--- src/rtl/pipe_hazard_ctrl_pkg.sv ---
`default_nettype none
// ============================================================================
//  Module   : pipe_ctrl_pkg
//  Brief    : Shared types and constants for the WiscSP13 pipeline
//             stall/flush controller: state encoding, register address
//             width, default timing parameters and the control bundle.
//  Revision : 1.0  initial release
// ============================================================================
package pipe_ctrl_pkg;

    localparam int c_REG_ADDR_W       = 3;
    localparam int c_DEF_DRAIN_CYCLES = 2;
    localparam int c_DEF_MAX_WAIT     = 15;
    localparam int c_DEF_CNT_W        = 16;

    // Controller state encoding (fixed, visible in waveforms and debug)
    typedef enum logic [1:0] {
        RUN      = 2'd0,
        MEM_WAIT = 2'd1,
        DRAIN    = 2'd2,
        HALTED   = 2'd3
    } state_e;

    // One bundle of pipeline register controls, MSB first as listed
    typedef struct packed {
        logic pc_en;
        logic if_id_en;
        logic id_ex_en;
        logic ex_mem_en;
        logic mem_wb_en;
        logic if_id_flush;
        logic id_ex_flush;
        logic ex_mem_flush;
    } ctrl_t;

    // Everything frozen: no bank loads, no bubbles
    localparam ctrl_t c_CTRL_FREEZE   = 8'b00000_000;
    // Normal advance
    localparam ctrl_t c_CTRL_RUN      = 8'b11111_000;
    // Squash the three younger stages, PC loads the redirect target
    localparam ctrl_t c_CTRL_REDIRECT = 8'b11111_111;
    // Hold PC and IF/ID, drop one bubble into ID/EX; a bubble is a load
    // so the ID/EX bank stays enabled
    localparam ctrl_t c_CTRL_LOAD_USE = 8'b00111_010;
    // Halt drain: PC frozen, younger stages filled with bubbles, older
    // stages keep retiring
    localparam ctrl_t c_CTRL_DRAIN    = 8'b01111_111;

endpackage
`default_nettype wire

--- src/rtl/pipe_hazard_ctrl_if.sv ---
`default_nettype none
// ============================================================================
//  Module   : pipe_hazard_ctrl_if
//  Brief    : Hazard information from the pipeline stages and the stall /
//             flush controls returned to them. The pipeline side is the
//             master, the controller is the slave.
//  Revision : 1.0  initial release
// ============================================================================
interface pipe_hazard_ctrl_if;
    import pipe_ctrl_pkg::*;

    logic [c_REG_ADDR_W-1:0] ID_rs_addr;
    logic [c_REG_ADDR_W-1:0] ID_rt_addr;
    logic                    ID_rs_used;
    logic                    ID_rt_used;
    logic [c_REG_ADDR_W-1:0] EX_rd_addr;
    logic                    EX_reg_write;
    logic                    EX_mem_read;
    logic                    MEM_redirect;
    logic                    MEM_halt;
    logic                    dmem_busy;

    logic                    pc_en;
    logic                    if_id_en;
    logic                    id_ex_en;
    logic                    ex_mem_en;
    logic                    mem_wb_en;
    logic                    if_id_flush;
    logic                    id_ex_flush;
    logic                    ex_mem_flush;
    logic                    halted;
    logic                    err;

    modport master (
        output ID_rs_addr, ID_rt_addr, ID_rs_used, ID_rt_used,
        output EX_rd_addr, EX_reg_write, EX_mem_read,
        output MEM_redirect, MEM_halt, dmem_busy,
        input  pc_en, if_id_en, id_ex_en, ex_mem_en, mem_wb_en,
        input  if_id_flush, id_ex_flush, ex_mem_flush, halted, err
    );

    modport slave (
        input  ID_rs_addr, ID_rt_addr, ID_rs_used, ID_rt_used,
        input  EX_rd_addr, EX_reg_write, EX_mem_read,
        input  MEM_redirect, MEM_halt, dmem_busy,
        output pc_en, if_id_en, id_ex_en, ex_mem_en, mem_wb_en,
        output if_id_flush, id_ex_flush, ex_mem_flush, halted, err
    );

endinterface
`default_nettype wire

--- src/rtl/pipe_hazard_ctrl_load_use_det.sv ---
`default_nettype none
// ============================================================================
//  Module   : pipe_load_use_det
//  Brief    : Purely combinational load-use compare between the source
//             registers of the ID instruction and the destination of a
//             load in EX. R0 is an ordinary register and is compared.
//  Revision : 1.0  initial release
// ============================================================================
module pipe_load_use_det
    import pipe_ctrl_pkg::*;
(
    input  wire logic [c_REG_ADDR_W-1:0] i_rs_addr,
    input  wire logic [c_REG_ADDR_W-1:0] i_rt_addr,
    input  wire logic                    i_rs_used,
    input  wire logic                    i_rt_used,
    input  wire logic [c_REG_ADDR_W-1:0] i_ex_rd_addr,
    input  wire logic                    i_ex_reg_write,
    input  wire logic                    i_ex_mem_read,
    output      logic                    o_load_use
);

    logic w_rs_hit;
    logic w_rt_hit;

    // A source only conflicts when the ID instruction actually reads it
    always_comb begin
        w_rs_hit   = i_rs_used && (i_rs_addr == i_ex_rd_addr);
        w_rt_hit   = i_rt_used && (i_rt_addr == i_ex_rd_addr);
        o_load_use = i_ex_mem_read && i_ex_reg_write && (w_rs_hit || w_rt_hit);
    end

endmodule
`default_nettype wire

--- src/rtl/pipe_hazard_ctrl.sv ---
`default_nettype none
// ============================================================================
//  Module   : pipe_hazard_ctrl
//  Brief    : Central stall/flush controller for the 5-stage WiscSP13 core.
//             Priority: data-memory wait, halt drain, MEM redirect,
//             load-use. Timed-out memory waits set a sticky error and
//             freeze the core.
//  Options  : PIPE_HAZARD_STALL_CNT_EN adds a saturating stall_cnt output
//             counting PC-frozen cycles in RUN / MEM_WAIT.
//  Revision : 1.0  initial release
// ============================================================================
module pipe_hazard_ctrl
    import pipe_ctrl_pkg::*;
#(
    parameter int DRAIN_CYCLES = c_DEF_DRAIN_CYCLES,
    parameter int MAX_WAIT     = c_DEF_MAX_WAIT
`ifdef PIPE_HAZARD_STALL_CNT_EN
    ,
    parameter int CNT_W        = c_DEF_CNT_W
`endif
)(
    input  wire logic               clk,
    input  wire logic               rst,
    pipe_hazard_ctrl_if.slave       bus
`ifdef PIPE_HAZARD_STALL_CNT_EN
    ,
    output      logic [CNT_W-1:0]   stall_cnt
`endif
);

    localparam logic [7:0] c_WAIT_LAST  = 8'(MAX_WAIT);
    localparam logic [7:0] c_DRAIN_LAST = 8'(DRAIN_CYCLES);

    state_e     r_state_q;
    state_e     w_state_d;
    logic [7:0] r_wait_cnt_q;
    logic [7:0] w_wait_cnt_d;
    logic [7:0] r_drain_cnt_q;
    logic [7:0] w_drain_cnt_d;
    logic       r_halted_q;
    logic       w_halted_d;
    logic       r_err_q;
    logic       w_err_d;
    ctrl_t      w_ctrl;
    logic       w_load_use;

    pipe_load_use_det u_load_use_det (
        .i_rs_addr      (bus.ID_rs_addr),
        .i_rt_addr      (bus.ID_rt_addr),
        .i_rs_used      (bus.ID_rs_used),
        .i_rt_used      (bus.ID_rt_used),
        .i_ex_rd_addr   (bus.EX_rd_addr),
        .i_ex_reg_write (bus.EX_reg_write),
        .i_ex_mem_read  (bus.EX_mem_read),
        .o_load_use     (w_load_use)
    );

    // Next-state, counter and control decode; defaults freeze everything
    always_comb begin
        w_state_d     = r_state_q;
        w_wait_cnt_d  = r_wait_cnt_q;
        w_drain_cnt_d = r_drain_cnt_q;
        w_err_d       = r_err_q;
        w_ctrl        = c_CTRL_FREEZE;

        case (r_state_q)
            RUN: begin
                if (bus.dmem_busy) begin
                    w_state_d    = MEM_WAIT;
                    w_wait_cnt_d = 8'd1;
                end else if (bus.MEM_halt) begin
                    w_ctrl        = c_CTRL_DRAIN;
                    w_state_d     = DRAIN;
                    w_drain_cnt_d = 8'd1;
                end else if (bus.MEM_redirect) begin
                    // The squash already removes the dependent instruction,
                    // so a coincident load-use needs no stall
                    w_ctrl = c_CTRL_REDIRECT;
                end else if (w_load_use) begin
                    w_ctrl = c_CTRL_LOAD_USE;
                end else begin
                    w_ctrl = c_CTRL_RUN;
                end
            end

            MEM_WAIT: begin
                // The completion cycle is still frozen; RUN resumes next
                if (!bus.dmem_busy) begin
                    w_state_d    = RUN;
                    w_wait_cnt_d = 8'd0;
                end else if (r_wait_cnt_q == c_WAIT_LAST) begin
                    w_err_d   = 1'b1;
                    w_state_d = HALTED;
                end else begin
                    w_wait_cnt_d = r_wait_cnt_q + 8'd1;
                end
            end

            DRAIN: begin
                // A busy memory freezes the drain in place (no bubbles
                // either) and the cycle does not count toward the drain
                if (!bus.dmem_busy) begin
                    w_ctrl = c_CTRL_DRAIN;
                    if (r_drain_cnt_q >= c_DRAIN_LAST) begin
                        w_state_d = HALTED;
                    end else begin
                        w_drain_cnt_d = r_drain_cnt_q + 8'd1;
                    end
                end
            end

            HALTED: begin
                w_ctrl = c_CTRL_FREEZE;
            end

            default: begin
                w_state_d = RUN;
            end
        endcase

        w_halted_d = (w_state_d == HALTED);
    end

    // Controller state registers, asynchronously cleared
    always_ff @(posedge clk or negedge rst) begin
        if (!rst) begin
            r_state_q     <= RUN;
            r_wait_cnt_q  <= 8'd0;
            r_drain_cnt_q <= 8'd0;
            r_halted_q    <= 1'b0;
            r_err_q       <= 1'b0;
        end else begin
            r_state_q     <= w_state_d;
            r_wait_cnt_q  <= w_wait_cnt_d;
            r_drain_cnt_q <= w_drain_cnt_d;
            r_halted_q    <= w_halted_d;
            r_err_q       <= w_err_d;
        end
    end

    // Controls are forced inactive for as long as reset is held
    assign bus.pc_en        = rst & w_ctrl.pc_en;
    assign bus.if_id_en     = rst & w_ctrl.if_id_en;
    assign bus.id_ex_en     = rst & w_ctrl.id_ex_en;
    assign bus.ex_mem_en    = rst & w_ctrl.ex_mem_en;
    assign bus.mem_wb_en    = rst & w_ctrl.mem_wb_en;
    assign bus.if_id_flush  = rst & w_ctrl.if_id_flush;
    assign bus.id_ex_flush  = rst & w_ctrl.id_ex_flush;
    assign bus.ex_mem_flush = rst & w_ctrl.ex_mem_flush;
    assign bus.halted       = r_halted_q;
    assign bus.err          = r_err_q;

`ifdef PIPE_HAZARD_STALL_CNT_EN
    logic [CNT_W-1:0] r_stall_cnt_q;
    logic [CNT_W-1:0] w_stall_cnt_d;

    // Count PC-frozen cycles due to hazards and memory waits, saturating
    always_comb begin
        w_stall_cnt_d = r_stall_cnt_q;
        if (((r_state_q == RUN) || (r_state_q == MEM_WAIT)) &&
            !w_ctrl.pc_en && !(&r_stall_cnt_q)) begin
            w_stall_cnt_d = r_stall_cnt_q + CNT_W'(1);
        end
    end

    // Stall counter register
    always_ff @(posedge clk or negedge rst) begin
        if (!rst) begin
            r_stall_cnt_q <= '0;
        end else begin
            r_stall_cnt_q <= w_stall_cnt_d;
        end
    end

    assign stall_cnt = r_stall_cnt_q;
`endif

endmodule
`default_nettype wire

--- src/flat_wrapper.sv ---
// flat-port wrapper written by rule: the top's interface ports become plain ports
module pipe_hazard_ctrl_flat import pipe_ctrl_pkg::*;
#(
    parameter int DRAIN_CYCLES = c_DEF_DRAIN_CYCLES,
    parameter int MAX_WAIT     = c_DEF_MAX_WAIT

)
  (clk, rst, bus_ID_rs_addr, bus_ID_rt_addr, bus_ID_rs_used, bus_ID_rt_used, bus_EX_rd_addr, bus_EX_reg_write, bus_EX_mem_read, bus_MEM_redirect, bus_MEM_halt, bus_dmem_busy, bus_pc_en, bus_if_id_en, bus_id_ex_en, bus_ex_mem_en, bus_mem_wb_en, bus_if_id_flush, bus_id_ex_flush, bus_ex_mem_flush, bus_halted, bus_err);
  pipe_hazard_ctrl_if bus_i ();
  input  wire logic clk;
  input  wire logic rst;
  input wire logic [$bits(bus_i.ID_rs_addr)-1:0] bus_ID_rs_addr;
  input wire logic [$bits(bus_i.ID_rt_addr)-1:0] bus_ID_rt_addr;
  input wire logic [$bits(bus_i.ID_rs_used)-1:0] bus_ID_rs_used;
  input wire logic [$bits(bus_i.ID_rt_used)-1:0] bus_ID_rt_used;
  input wire logic [$bits(bus_i.EX_rd_addr)-1:0] bus_EX_rd_addr;
  input wire logic [$bits(bus_i.EX_reg_write)-1:0] bus_EX_reg_write;
  input wire logic [$bits(bus_i.EX_mem_read)-1:0] bus_EX_mem_read;
  input wire logic [$bits(bus_i.MEM_redirect)-1:0] bus_MEM_redirect;
  input wire logic [$bits(bus_i.MEM_halt)-1:0] bus_MEM_halt;
  input wire logic [$bits(bus_i.dmem_busy)-1:0] bus_dmem_busy;
  output wire logic [$bits(bus_i.pc_en)-1:0] bus_pc_en;
  output wire logic [$bits(bus_i.if_id_en)-1:0] bus_if_id_en;
  output wire logic [$bits(bus_i.id_ex_en)-1:0] bus_id_ex_en;
  output wire logic [$bits(bus_i.ex_mem_en)-1:0] bus_ex_mem_en;
  output wire logic [$bits(bus_i.mem_wb_en)-1:0] bus_mem_wb_en;
  output wire logic [$bits(bus_i.if_id_flush)-1:0] bus_if_id_flush;
  output wire logic [$bits(bus_i.id_ex_flush)-1:0] bus_id_ex_flush;
  output wire logic [$bits(bus_i.ex_mem_flush)-1:0] bus_ex_mem_flush;
  output wire logic [$bits(bus_i.halted)-1:0] bus_halted;
  output wire logic [$bits(bus_i.err)-1:0] bus_err;
  assign bus_i.ID_rs_addr = bus_ID_rs_addr;
  assign bus_i.ID_rt_addr = bus_ID_rt_addr;
  assign bus_i.ID_rs_used = bus_ID_rs_used;
  assign bus_i.ID_rt_used = bus_ID_rt_used;
  assign bus_i.EX_rd_addr = bus_EX_rd_addr;
  assign bus_i.EX_reg_write = bus_EX_reg_write;
  assign bus_i.EX_mem_read = bus_EX_mem_read;
  assign bus_i.MEM_redirect = bus_MEM_redirect;
  assign bus_i.MEM_halt = bus_MEM_halt;
  assign bus_i.dmem_busy = bus_dmem_busy;
  assign bus_pc_en = bus_i.pc_en;
  assign bus_if_id_en = bus_i.if_id_en;
  assign bus_id_ex_en = bus_i.id_ex_en;
  assign bus_ex_mem_en = bus_i.ex_mem_en;
  assign bus_mem_wb_en = bus_i.mem_wb_en;
  assign bus_if_id_flush = bus_i.if_id_flush;
  assign bus_id_ex_flush = bus_i.id_ex_flush;
  assign bus_ex_mem_flush = bus_i.ex_mem_flush;
  assign bus_halted = bus_i.halted;
  assign bus_err = bus_i.err;
  pipe_hazard_ctrl #(.DRAIN_CYCLES(DRAIN_CYCLES), .MAX_WAIT(MAX_WAIT)) u_core (.clk(clk), .rst(rst), .bus(bus_i));
endmodule
--- config.mk ---
export PLATFORM = ihp-sg13g2
export DESIGN_NAME = pipe_hazard_ctrl_flat
export DESIGN_NICKNAME = d
export VERILOG_FILES = /design/src/rtl/pipe_hazard_ctrl_pkg.sv /design/src/rtl/pipe_hazard_ctrl_if.sv /design/src/rtl/pipe_hazard_ctrl_load_use_det.sv /design/src/rtl/pipe_hazard_ctrl.sv /design/src/flat_wrapper.sv
export SDC_FILE = /design/constraint.sdc
export NUM_CORES = 1
export LEC_CHECK = 0
export ABC_AREA = 1
export BUFFER_PORTS_ARGS = -buffer_cell sg13g2_buf_2
export CORE_AREA = 20 20 83 86
export CTS_BUF_LIST = sg13g2_buf_16
export DETAILED_ROUTE_END_ITERATION = 10
export DIE_AREA = 0 0 103 106
export PLACE_DENSITY = 0.74
export SKIP_CTS_REPAIR_TIMING = 1
export SYNTH_ARGS = -nofsm -noshare
export SYNTH_HDL_FRONTEND = slang
export SYNTH_HIERARCHICAL = 1
export SYNTH_SLANG_ARGS = --single-unit
--- constraint.sdc ---
create_clock -name clk -period 2.42 [get_ports clk]
set_clock_uncertainty 0.2 [all_clocks]
set_input_delay 0.242 -clock clk [delete_from_list [all_inputs] [get_ports clk]]
set_output_delay 0.242 -clock clk [all_outputs]
set_load 0.05 [all_outputs]
# Yosys cells after proc, flatten, opt, wreduce, memory -nomap -nowiden
# Cells that the tools add are included.
# Widths: inputs -> output; s select.
# op_classes
mul	0
eq_ne	12
div_mod_pow	0
reduce_logical	11
bitwise_logic	8
n_addsub	2
muxes	22
n_shift	0
order_cmp	1
# op_table
op	count
$mux 8	11
$pmux 8 s2	3
$add 8x1->8 const B	2
$mux 2	6
$ne 2x2->1 const B	5
$and 1x1->1	8
$eq 8x4->1 const B	1
$ge 8x2->1 const B	1
$mux 7	1
$eq 3x3->1	2
$pmux 2 s3	1
$reduce_and 3->1	2
$reduce_and 5->1	1
$eq 2x2->1 const B	2
$logic_and 1x1->1	4
$reduce_bool 2->1	2
$ne 3x3->1 const B	1
$eq 2x1->1 const B	1
$logic_not 2->1	1
$logic_or 1x1->1	1
# totals
mem_bits_rw	0
rom_bits	0
latch_bits	0
mem_count	0
regBits	20

# Logic depth before layout (Yosys ltp)
# Gate-level depths: netlist of the first run.
# logic_depth
ltp_word	10
ltp_mapped	9
depth_no_buf	9

# Modules after synthesis
# The synthesis of the first run kept the hierarchy.
# modules_own_cells
mod	seq_area_each_um2	instances	area_per_inst_um2	cells_per_inst
pipe_hazard_ctrl	979.8	1	1787.2	117
pipe_load_use_det	0.0	1	159.7	16

# Worst setup path before layout of the first run
# Ideal clock, no wire load.
# synth_path
path_kind	input to output
from	input port bus_dmem_busy
to	output port bus_if_id_flush
path_slack_ps	865
stages	4
required_ps	1978
arrival_time_ps	1113
cell_sequence	nor2_2 -> nand2_1 -> nor2_1 -> buf_1
# synth_via
elab_chain_len	3
word_cells_on_any_way	4
cone_classes	3 x mux; 1 x bitwise
# synth_lines
item	line	text
from (decl)	flat_wrapper.sv:21	input wire logic [$bits(bus_i.dmem_busy)-1:0] bus_dmem_busy;
$mux 7 or $mux 8 (tied branches)	pipe_hazard_ctrl.sv:102, pipe_hazard_ctrl.sv:68	
$pmux 8 s2 *	pipe_hazard_ctrl.sv:66	case (r_state_q)
$and 1x1->1 *	pipe_hazard_ctrl.sv:147	assign bus.if_id_flush = rst & w_ctrl.if_id_flush;
to (decl)	flat_wrapper.sv:27	output wire logic [$bits(bus_i.if_id_flush)-1:0] bus_if_id_flush;
# Mark *: on every way between the ends. The rest lies on a longest branch, timed or not.

# Worst setup path in the final report of the first run
# layout_path
from	input port bus_EX_rd_addr[2]
to	output port bus_if_id_en
# layout_via
elab_chain_len	10
word_cells_on_any_way	12
cone_classes	2 x eq/ne; 5 x mux; 1 x bitwise; 4 x reduce/logical
# layout_lines
item	line	text
from (decl)	flat_wrapper.sv:16	input wire logic [$bits(bus_i.EX_rd_addr)-1:0] bus_EX_rd_addr;
$eq 3x3->1, on equally long branches	pipe_hazard_ctrl_load_use_det.sv:27, pipe_hazard_ctrl_load_use_det.sv:28	
$logic_and 1x1->1, on equally long branches	pipe_hazard_ctrl_load_use_det.sv:27, pipe_hazard_ctrl_load_use_det.sv:28	
$logic_or 1x1->1 *	pipe_hazard_ctrl_load_use_det.sv:29	o_load_use = i_ex_mem_read && i_ex_reg_write && (w_rs_hit || w_rt_hit);
$logic_and 1x1->1 *	pipe_hazard_ctrl_load_use_det.sv:29	
named net u_core.w_load_use	pipe_hazard_ctrl.sv:45	logic w_load_use;
$mux 8 *	pipe_hazard_ctrl.sv:79	end else if (w_load_use) begin
$mux 8 *	pipe_hazard_ctrl.sv:75	end else if (bus.MEM_redirect) begin
$mux 8 *	pipe_hazard_ctrl.sv:71	end else if (bus.MEM_halt) begin
$mux 8 *	pipe_hazard_ctrl.sv:68	if (bus.dmem_busy) begin
$pmux 8 s2 *	pipe_hazard_ctrl.sv:66	
$and 1x1->1 *	pipe_hazard_ctrl.sv:143	assign bus.if_id_en = rst & w_ctrl.if_id_en;
to (decl)	flat_wrapper.sv:23	output wire logic [$bits(bus_i.if_id_en)-1:0] bus_if_id_en;
# Mark *: on every way through the listed nets, which the timed path passes. The rest lies on a longest branch.

==> flow_metrics.tcl, run 1 <==
set metrics [dict create \
    status "complete, no violations" \
    ys_warn_count 5 \
    final_antenna_net_count 0 \
    drv_cap 0 \
    grt_setup_unrepaired "no" \
    synth_cell_type_count 19 \
    hp-class "flip-flop to flip-flop" \
    die_w_um 103 \
    gp_congestion 0.5869 \
    cts_root_buf "buf_16" \
    grt_use_total_pct 4.711 \
    cp-end-kind "output pin" \
    maxSlewHeadroom_pct 91.28 \
    max-clock-path-buffers 2 \
    taps 0 \
    synthTopCellsByCount "23 x nand2_1, 20 x dfrbpq_1, 15 x inv_1" \
    initial_core_util_pct 51.59 \
    cts_buffers 5 \
    die_height_um 106 \
    clkSinkCount 20 \
    htreeDepth 2 \
    synthesis.instances 133 \
    cts.clk_slew.worst_paths_ns 0.02 \
    leakagePower_nw 100.3 \
    finalHoldViolCount 0 \
    reg2reg_from "u_core/r_state_q[1]" \
    tritoncts "built" \
    fill_cells 201 \
    drc_errors 0 \
    netlist_area_um2 1947 \
    total_power_mw 1.015 \
    critPathMaxFanout 2 \
    antennaDiodeCount 0 \
    antenna_found_initial 0 \
    yosysTopAreaCellShare_pct 50.33 \
    drt_pass1_iterations 4 \
    globalRouteOverflowTotal 0 \
    fin_nets 184 \
    min-delay-start "u_core/r_drain_cnt_q[4]" \
    start_kind "primary input" \
    seq_area_frac_synth_pct 50.33 \
    num_vias 901 \
    whs_ns 0.07405 \
    fmax_mhz 687.6 \
    drv_slew 0 \
    worst_slew_pin_slew_ns 0.2186 \
    viasPerCell 5.494 \
    hpwl_mm 2.732 \
    synthFlopType "dfrbpq_1" \
    tns_ns 0 \
    startpoint "bus_EX_rd_addr[2]" \
    routedWlPerCell_um 20.43 \
    powerDensity_nw_per_um2 420.9 \
    worst-setup-path-type "primary input to output pin" \
    row_count 16 \
    grt_max_degree 9 \
    yosysMostFrequentCell "nand2_1" \
    die_area_um2 10920 \
    postRouteWirelength_mm 3.351 \
    layout_min_cycle_time_ns 1.454 \
    worstPathRequired_ns 1.98 \
    first_iter_violations 41 \
    timing.final.crit_share_pct 60.10 \
    clk_latency_ns 0.13 \
    yosysTopAreaCell "dfrbpq_1" \
    grt_first_pass_wirelength_mm 5.558 \
    syn_to_final_growth_pct 23.86 \
    drive_above_1_share_pct 25.61 \
    grt_pass1_vias 918 \
    drv_fanout 0 \
    ys_ff_latch 20 \
    io_pins 28 \
    setup_viol 0 \
    syn_area_per_cell_um2 14.64 \
    ys_top_cells_by_area "dfrbpq_1 50%, nand2_1 8.6%, nor2_1 5.2%" \
    core-area_um2 3774 \
    ir_worst_vdd_mv 2.547 \
    synth_nets 151 \
    worstPathArrival_ns 1.01 \
    portBuffers 27 \
]
-- state kept, by name, summed over array words and instances, names as in the netlist --
register / flops
u_core/r_drain_cnt_q: 8
u_core/r_wait_cnt_q: 8
u_core/r_state_q: 2
u_core/bus.err: 1
u_core/bus.halted: 1
-- metrics by stage --
| stage | setup slack, ns | std cells | cell area [um2] | util, % |
|---|---|---|---|---|
| finish | 0.9656 | 164 | 2411 | 63.89 |
| global route | 0.8785 | 164 | 2411 | 63.89 |
| global placement | 1.028 | 159 | 2185 | 57.88 |
| floorplan | 0.8650 | 133 | 1947 | - |
| CTS | 0.9643 | 164 | 2411 | 63.89 |
| detailed placement | 0.9669 | 159 | 2185 | 57.88 |
-- kinds of logic after synthesis --
| kind of cell | Yosys count | synth area share (%) |
|---|---|---|
| flops | 20 | 50.33 |
| compound gates | 16 | 7.456 |
| xor+xnor | 7 | 5.219 |
| buf+inv | 19 | 5.871 |
| simple gates | 71 | 31.13 |
-- layout make-up --
type,instances,area [um2],area share (%)
Sequential cell,20,979.8,40.63
Timing Repair Buffer,29,259.5,10.76
Clock buffer,5,226.8,9.406
Inverter,16,92.53,3.837
Multi-Input combinational cell,94,852.8,35.36
-- power by group --
part	internal (mW)	switching, mW
Clock	0.300	0.101
Sequential	0.474	0.0151
Combinational	0.0445	0.0803
Total	0.819	0.196
-- critical path: stages --
cell	delay, ns
buf_2	0.07
xnor2_1	0.09
nand2_1	0.07
nor2_1	0.07
nor2_1	0.04
nor2b_1	0.05
inv_1	0.05
nor2_1	0.08
a21oi_1	0.09
buf_2	0.16
-- final timing paths --
check	end	depth (start not counted)	slack, ns
worst min register to register	u_core/r_drain_cnt_q[4]	1	0.07
min in group asynchronous	u_core/r_wait_cnt_q[2]	1	0.15
worst max-delay path	bus_if_id_en	10	0.97
worst max register to register	u_core/r_wait_cnt_q[7]	9	1.12
worst min-delay path	u_core/r_drain_cnt_q[4]	1	0.07
max in group asynchronous	u_core/r_drain_cnt_q[6]	2	1.58
-- placed cells by master (no fill, tap or decap) --
cell type   n
a21oi_1     7
buf_1       2
buf_16      5
buf_2      27
dfrbpq_1   20
inv_1      15
inv_4       1
nand2_1    23
nand2_2     4
nand2b_1    4
nand3_1     5
nand4_1     2
nor2_1     14
nor2_2      3
nor2b_1     9
nor2b_2     1
nor3_1      4
nor3_2      1
nor4_1      1
o21ai_1     9
xnor2_1     7
-- routing by layer --
layer | vias to the layer above | GRT usage [%] | routed length (um)
Metal1 | 503 | - | -
Metal2 | 394 | 11.63 | 1652
Metal3 | 4 | 7.768 | 1678
Metal4 | 0 | 0 | 20
Metal5 | - | 0 | 0
No activity file was read; power rests on OpenSTA's default activity.
==> run 2, diff against run 1 <==
clock period = 1.4 ns   (was 2.42 ns; I/O delays follow)
==> run 2 against run 1 <==
Routed wire length grew 5.5%. Clock-buffer cell count is the same. Largest power group unchanged. Flip-flop and latch count is the same. Critical path depth is the same.
==> flow_metrics.tcl, run 2 (synthesized netlist as in run 1, its figures left out) <==
set metrics [dict create \
    cpPeakStageDelay_ns 0.15 \
    clk_latency_ns 0.13 \
    cp-end-kind "output pin" \
    portBuffers 27 \
    slowest_stage "buf_2" \
    ir_worst_vdd_mv 10.29 \
    r2r_cells 7 \
    drv_slew 0 \
    taps 0 \
    fin_nets 185 \
    first_iter_violations 45 \
    postRouteWirelength_mm 3.535 \
    tns_ns 0 \
    combPwrFrac_pct 12.5 \
    grt_pass1_vias 953 \
    layout_common_cells "27 x buf_2, 22 x nand2_1, 20 x dfrbpq_1" \
    layout_min_cycle_time_ns 1.245 \
    p_sw_uw 339.0 \
    drive_above_1_share_pct 27.27 \
    fin_util_pct 64.38 \
    fill_cells 183 \
    status "complete, no violations" \
    rr_endpoint "u_core/r_wait_cnt_q[6]" \
    timing.final.crit_share_pct 88.94 \
    drc_errors 0 \
    hp-class "primary input to asynchronous set/reset pin" \
    grt_setup_unrepaired "no" \
    syn_to_final_growth_pct 24.79 \
    final_antenna_net_count 0 \
    total_power_mw 1.755 \
    top_regs "u_core/r_drain_cnt_q: 8 flops, u_core/r_wait_cnt_q: 8 flops, u_core/r_state_q: 2 flops" \
    p_int_mw 1.416 \
    whs_ns 0.05428 \
    cts_buffers 5 \
    tritoncts "built" \
    drt_pass1_iterations 4 \
    leakagePower_nw 102.6 \
    crit_chain "buf_2 > xnor2_1 > nand2_1 > nor2_1 > nor2_1 > nor2b_1 > inv_1 > nor2_1 > a21oi_1 > buf_2" \
    cpLargestDelayFamily "simple AND/OR/NAND/NOR gates" \
    worstPathRequired_ns 1.06 \
    gp_congestion 0.5680 \
    wl_metal3_mm 1.662 \
    wl_metal2_mm 1.818 \
    grt_use_total_pct 4.922 \
    powerDensity_nw_per_um2 722.3 \
    path_depth 10 \
    grt_max_degree 9 \
    num_vias 906 \
    row_count 16 \
    die_height_um 106 \
    start_kind "primary input" \
    multi_input_area_um2 863.7 \
    path_common_cell "nor2_1" \
    p_sw_share_pct 19.32 \
    crit_path_end "bus_if_id_en" \
    dr_wl_metal4_um 53 \
    worstPathArrival_ns 0.91 \
    die_w_um 103 \
    seq_area_um2 979.8 \
    placedInstanceArea_um2 2195 \
    stdcell_area_um2 2429 \
    worst-setup-path-type "primary input to output pin" \
    highest_layer "Metal4" \
    pwr-share-seq_pct 48.1 \
    critPathMaxFanout 2 \
    cts_root_buf "buf_16" \
    hpwl_mm 2.909 \
    drv_cap 0 \
    setup_viol 0 \
    die_area_um2 10920 \
    htreeDepth 2 \
    r2r_setup_slack_ns 0.17 \
    viasPerCell 5.491 \
    fmax_mhz 803.1 \
    io_pins 28 \
    startpoint "bus_EX_rd_addr[2]" \
    clock_power_share_pct 39.4 \
    drv_fanout 0 \
    reg2reg_from "u_core/r_wait_cnt_q[0]" \
    initial_core_util_pct 51.59 \
    final_common_cell "buf_2" \
    maxSlewHeadroom_pct 91.11 \
    grt_first_pass_wirelength_mm 5.824 \
    max-clock-path-buffers 2 \
    globalRouteOverflowTotal 0 \
    antenna_found_initial 0 \
    worst_slew_pin_slew_ns 0.2229 \
    core-area_um2 3774 \
    clkSinkCount 20 \
    finalHoldViolCount 0 \
    cts.clk_slew.worst_paths_ns 0.02 \
    routedWlPerCell_um 21.42 \
    antennaDiodeCount 0 \
    path_buf_inv 3 \
]
-- run 2: area by class of cell --
| type | instances | share of cell area [%] |
|---|---|---|
| Sequential cell | 20 | 40.33 |
| Clock buffer | 5 | 9.335 |
| Inverter | 16 | 3.809 |
| Timing Repair Buffer | 30 | 10.98 |
| Multi-Input combinational cell | 94 | 35.55 |
-- run 2: worst min-delay path by stage --
stage | start | slack, ns | to | cells after the start
3_3_place_gp | u_core/r_drain_cnt_q[6] | 0.06 | u_core/r_drain_cnt_q[6] | 1
2_1_floorplan | rst | 0.04 | u_core/bus.err | 0
5_1_grt | rst | 0.06 | u_core/r_wait_cnt_q[2] | 1
3_5_place_dp | u_core/r_drain_cnt_q[6] | 0.07 | u_core/r_drain_cnt_q[6] | 1
6_report | rst | 0.05 | u_core/r_wait_cnt_q[0] | 1
4_1_cts | bus_MEM_halt | 0.04 | u_core/r_state_q[1] | 3
-- run 2: power groups by stage --
stage	Clock [mW]	Sequential [mW]	Combinational, mW
detailed placement	0	0.850	0.218
floorplan	0	0.861	0.133
global placement	0	0.849	0.212
CTS	0.696	0.845	0.219
finish	0.691	0.845	0.219
global route	0.719	0.851	0.246
-- run 2: layer usage --
| metal | vias up | track usage [%] |
|---|---|---|
| Metal1 | 499 | - |
| Metal2 | 391 | 12.32 |
| Metal3 | 16 | 7.999 |
| Metal4 | 0 | 0 |
| Metal5 | - | 0 |
-- run 2: per-stage QoR --
step / setup WS, ns / std cells
finish: 0.1548 / 165
floorplan: 0.09670 / 133
global route: 0.05005 / 165
CTS: 0.08238 / 165
global placement: 0.2084 / 160
detailed placement: 0.1566 / 160
==> run 3, diff against run 2 <==
PLACE_DENSITY = 0.79   (was 0.74)
==> run 3 against run 2 <==
Combinational power about the same. Critical endpoint is now bus_pc_en. Non-clock buffer count unchanged. Highest routed layer unchanged. Fmax is 1.9% lower. Total power down 0.21%. Largest power group unchanged. Worst setup slack worse by 0.024 ns. Clock power hardly changed. Worst hold slack got worse by 0.035 ns.
==> flow_metrics.tcl, run 3 (synthesized netlist as in run 1, its figures left out) <==
set metrics [dict create \
    status "complete, no violations" \
    cts_root_buf "buf_16" \
    gp_congestion 0.5886 \
    final_common_cell "buf_2" \
    globalRouteOverflowTotal 0 \
    drt_pass1_iterations 4 \
    reg2reg_from "u_core/r_wait_cnt_q[0]" \
    critPathMaxFanout 6 \
    fill_cells 191 \
    p_int_mw 1.415 \
    timing.final.crit_share_pct 90.66 \
    p_sw_uw 335.7 \
    r2r_setup_slack_ns 0.19 \
    postRouteWirelength_mm 3.268 \
    tritoncts "built" \
    finalHoldViolCount 0 \
    taps 0 \
    io_pins 28 \
    syn_to_final_growth_pct 24.42 \
    hpwl_mm 2.692 \
    cts_buffers 5 \
    clkSinkCount 20 \
    final_antenna_net_count 0 \
    combPwrFrac_pct 12.3 \
    cts.clk_slew.worst_paths_ns 0.02 \
    min_to "u_core/r_state_q[1]" \
    ir_worst_vdd_mv 3.479 \
    grt_max_degree 9 \
    worst_slew_pin_slew_ns 0.2301 \
    whs_ns 0.01912 \
    p_sw_share_pct 19.17 \
    drv_cap 0 \
    fmax_mhz 787.9 \
    row_count 16 \
    grt_first_pass_wirelength_mm 5.335 \
    core-area_um2 3774 \
    die_area_um2 10920 \
    clock_power_share_pct 39.4 \
    max-clock-path-buffers 2 \
    layout_min_cycle_time_ns 1.269 \
    pwr-share-seq_pct 48.2 \
    r2r_cells 7 \
    grt_use_total_pct 4.576 \
    viasPerCell 5.400 \
    powerDensity_nw_per_um2 723.0 \
    start_kind "flip-flop" \
    worst-setup-path-type "flip-flop to output pin" \
    portBuffers 27 \
    grt_setup_unrepaired "no" \
    worstPathArrival_ns 0.93 \
    antennaDiodeCount 0 \
    first_iter_violations 36 \
    fin_nets 185 \
    routedWlPerCell_um 19.81 \
    cp-end-kind "output pin" \
    htreeDepth 2 \
    clk_latency_ns 0.13 \
    drive_above_1_share_pct 26.06 \
    drv_slew 0 \
    hp-class "primary input to flip-flop" \
    drc_errors 0 \
    maxSlewHeadroom_pct 90.82 \
    rr_endpoint "u_core/r_wait_cnt_q[6]" \
    tns_ns 0 \
    antenna_found_initial 0 \
    top_regs "u_core/r_drain_cnt_q: 8 flops, u_core/r_wait_cnt_q: 8 flops, u_core/r_state_q: 2 flops" \
    dp.cells 160 \
    worstPathRequired_ns 1.06 \
    die_height_um 106 \
    hold_depth 3 \
    setup_viol 0 \
    num_vias 891 \
    initial_core_util_pct 51.59 \
    min-delay-start "bus_MEM_halt" \
    grt_pass1_vias 933 \
    final_cell_count_no_fill 165 \
    die_w_um 103 \
    drv_fanout 0 \
    layout_common_cells "27 x buf_2, 23 x nand2_1, 20 x dfrbpq_1" \
    leakagePower_nw 100.5 \
]
[run 3: through the flow]
step	setup WS, ns	utilization [%]	area, um2	total power [mW]
finish	0.1308	64.18	2422	1.751
CTS	0.1222	64.18	2422	1.760
global route	0.03852	64.18	2422	1.807
global placement	0.2150	58.17	2195	1.060
floorplan	0.09670	-	1950	0.9946
detailed placement	0.1511	58.17	2195	1.065
[run 3: area by class of cell]
type / instances / area [um2] / share of cell area, %
clock buffers: 5 / 226.8 / 9.363
inverters: 16 / 92.53 / 3.820
multi-input cells: 94 / 856.4 / 35.36
repair buffers: 30 / 266.7 / 11.01
flip-flops and latches: 20 / 979.8 / 40.45
[run 3: metal layers]
layer,up-vias,routed length [um],track usage (%)
Metal1,498,-,-
Metal2,380,1593,11.03
Metal3,13,1637,7.735
Metal4,0,37,0
Metal5,-,0,0
[run 3: critical path, stage by stage, from the launching register on]
cell and delay (ns):
dfrbpq_1 0.21, nor2_2 0.13, nand2_1 0.17, nor3_1 0.11, buf_2 0.18
[run 3: power groups by stage]
stage | Sequential (mW) | Clock, mW | Combinational (mW)
after floorplan | 0.861 | 0 | 0.133
after global placement | 0.848 | 0 | 0.212
after detailed placement | 0.849 | 0 | 0.216
after CTS | 0.844 | 0.698 | 0.217
after global routing | 0.849 | 0.720 | 0.237
final | 0.845 | 0.691 | 0.216
[run 3: worst max-delay path by stage]
stage | start | slack, ns | endpoint | cells past startpoint
2_1_floorplan | u_core/r_state_q[0] | 0.1 | bus_pc_en | 3
3_3_place_gp | bus_EX_rd_addr[1] | 0.22 | bus_if_id_en | 10
3_5_place_dp | bus_EX_rd_addr[2] | 0.15 | bus_if_id_en | 10
4_1_cts | u_core/r_state_q[0] | 0.12 | bus_pc_en | 4
5_1_grt | u_core/r_state_q[1] | 0.04 | bus_id_ex_flush | 5
6_report | u_core/r_state_q[0] | 0.13 | bus_pc_en | 4
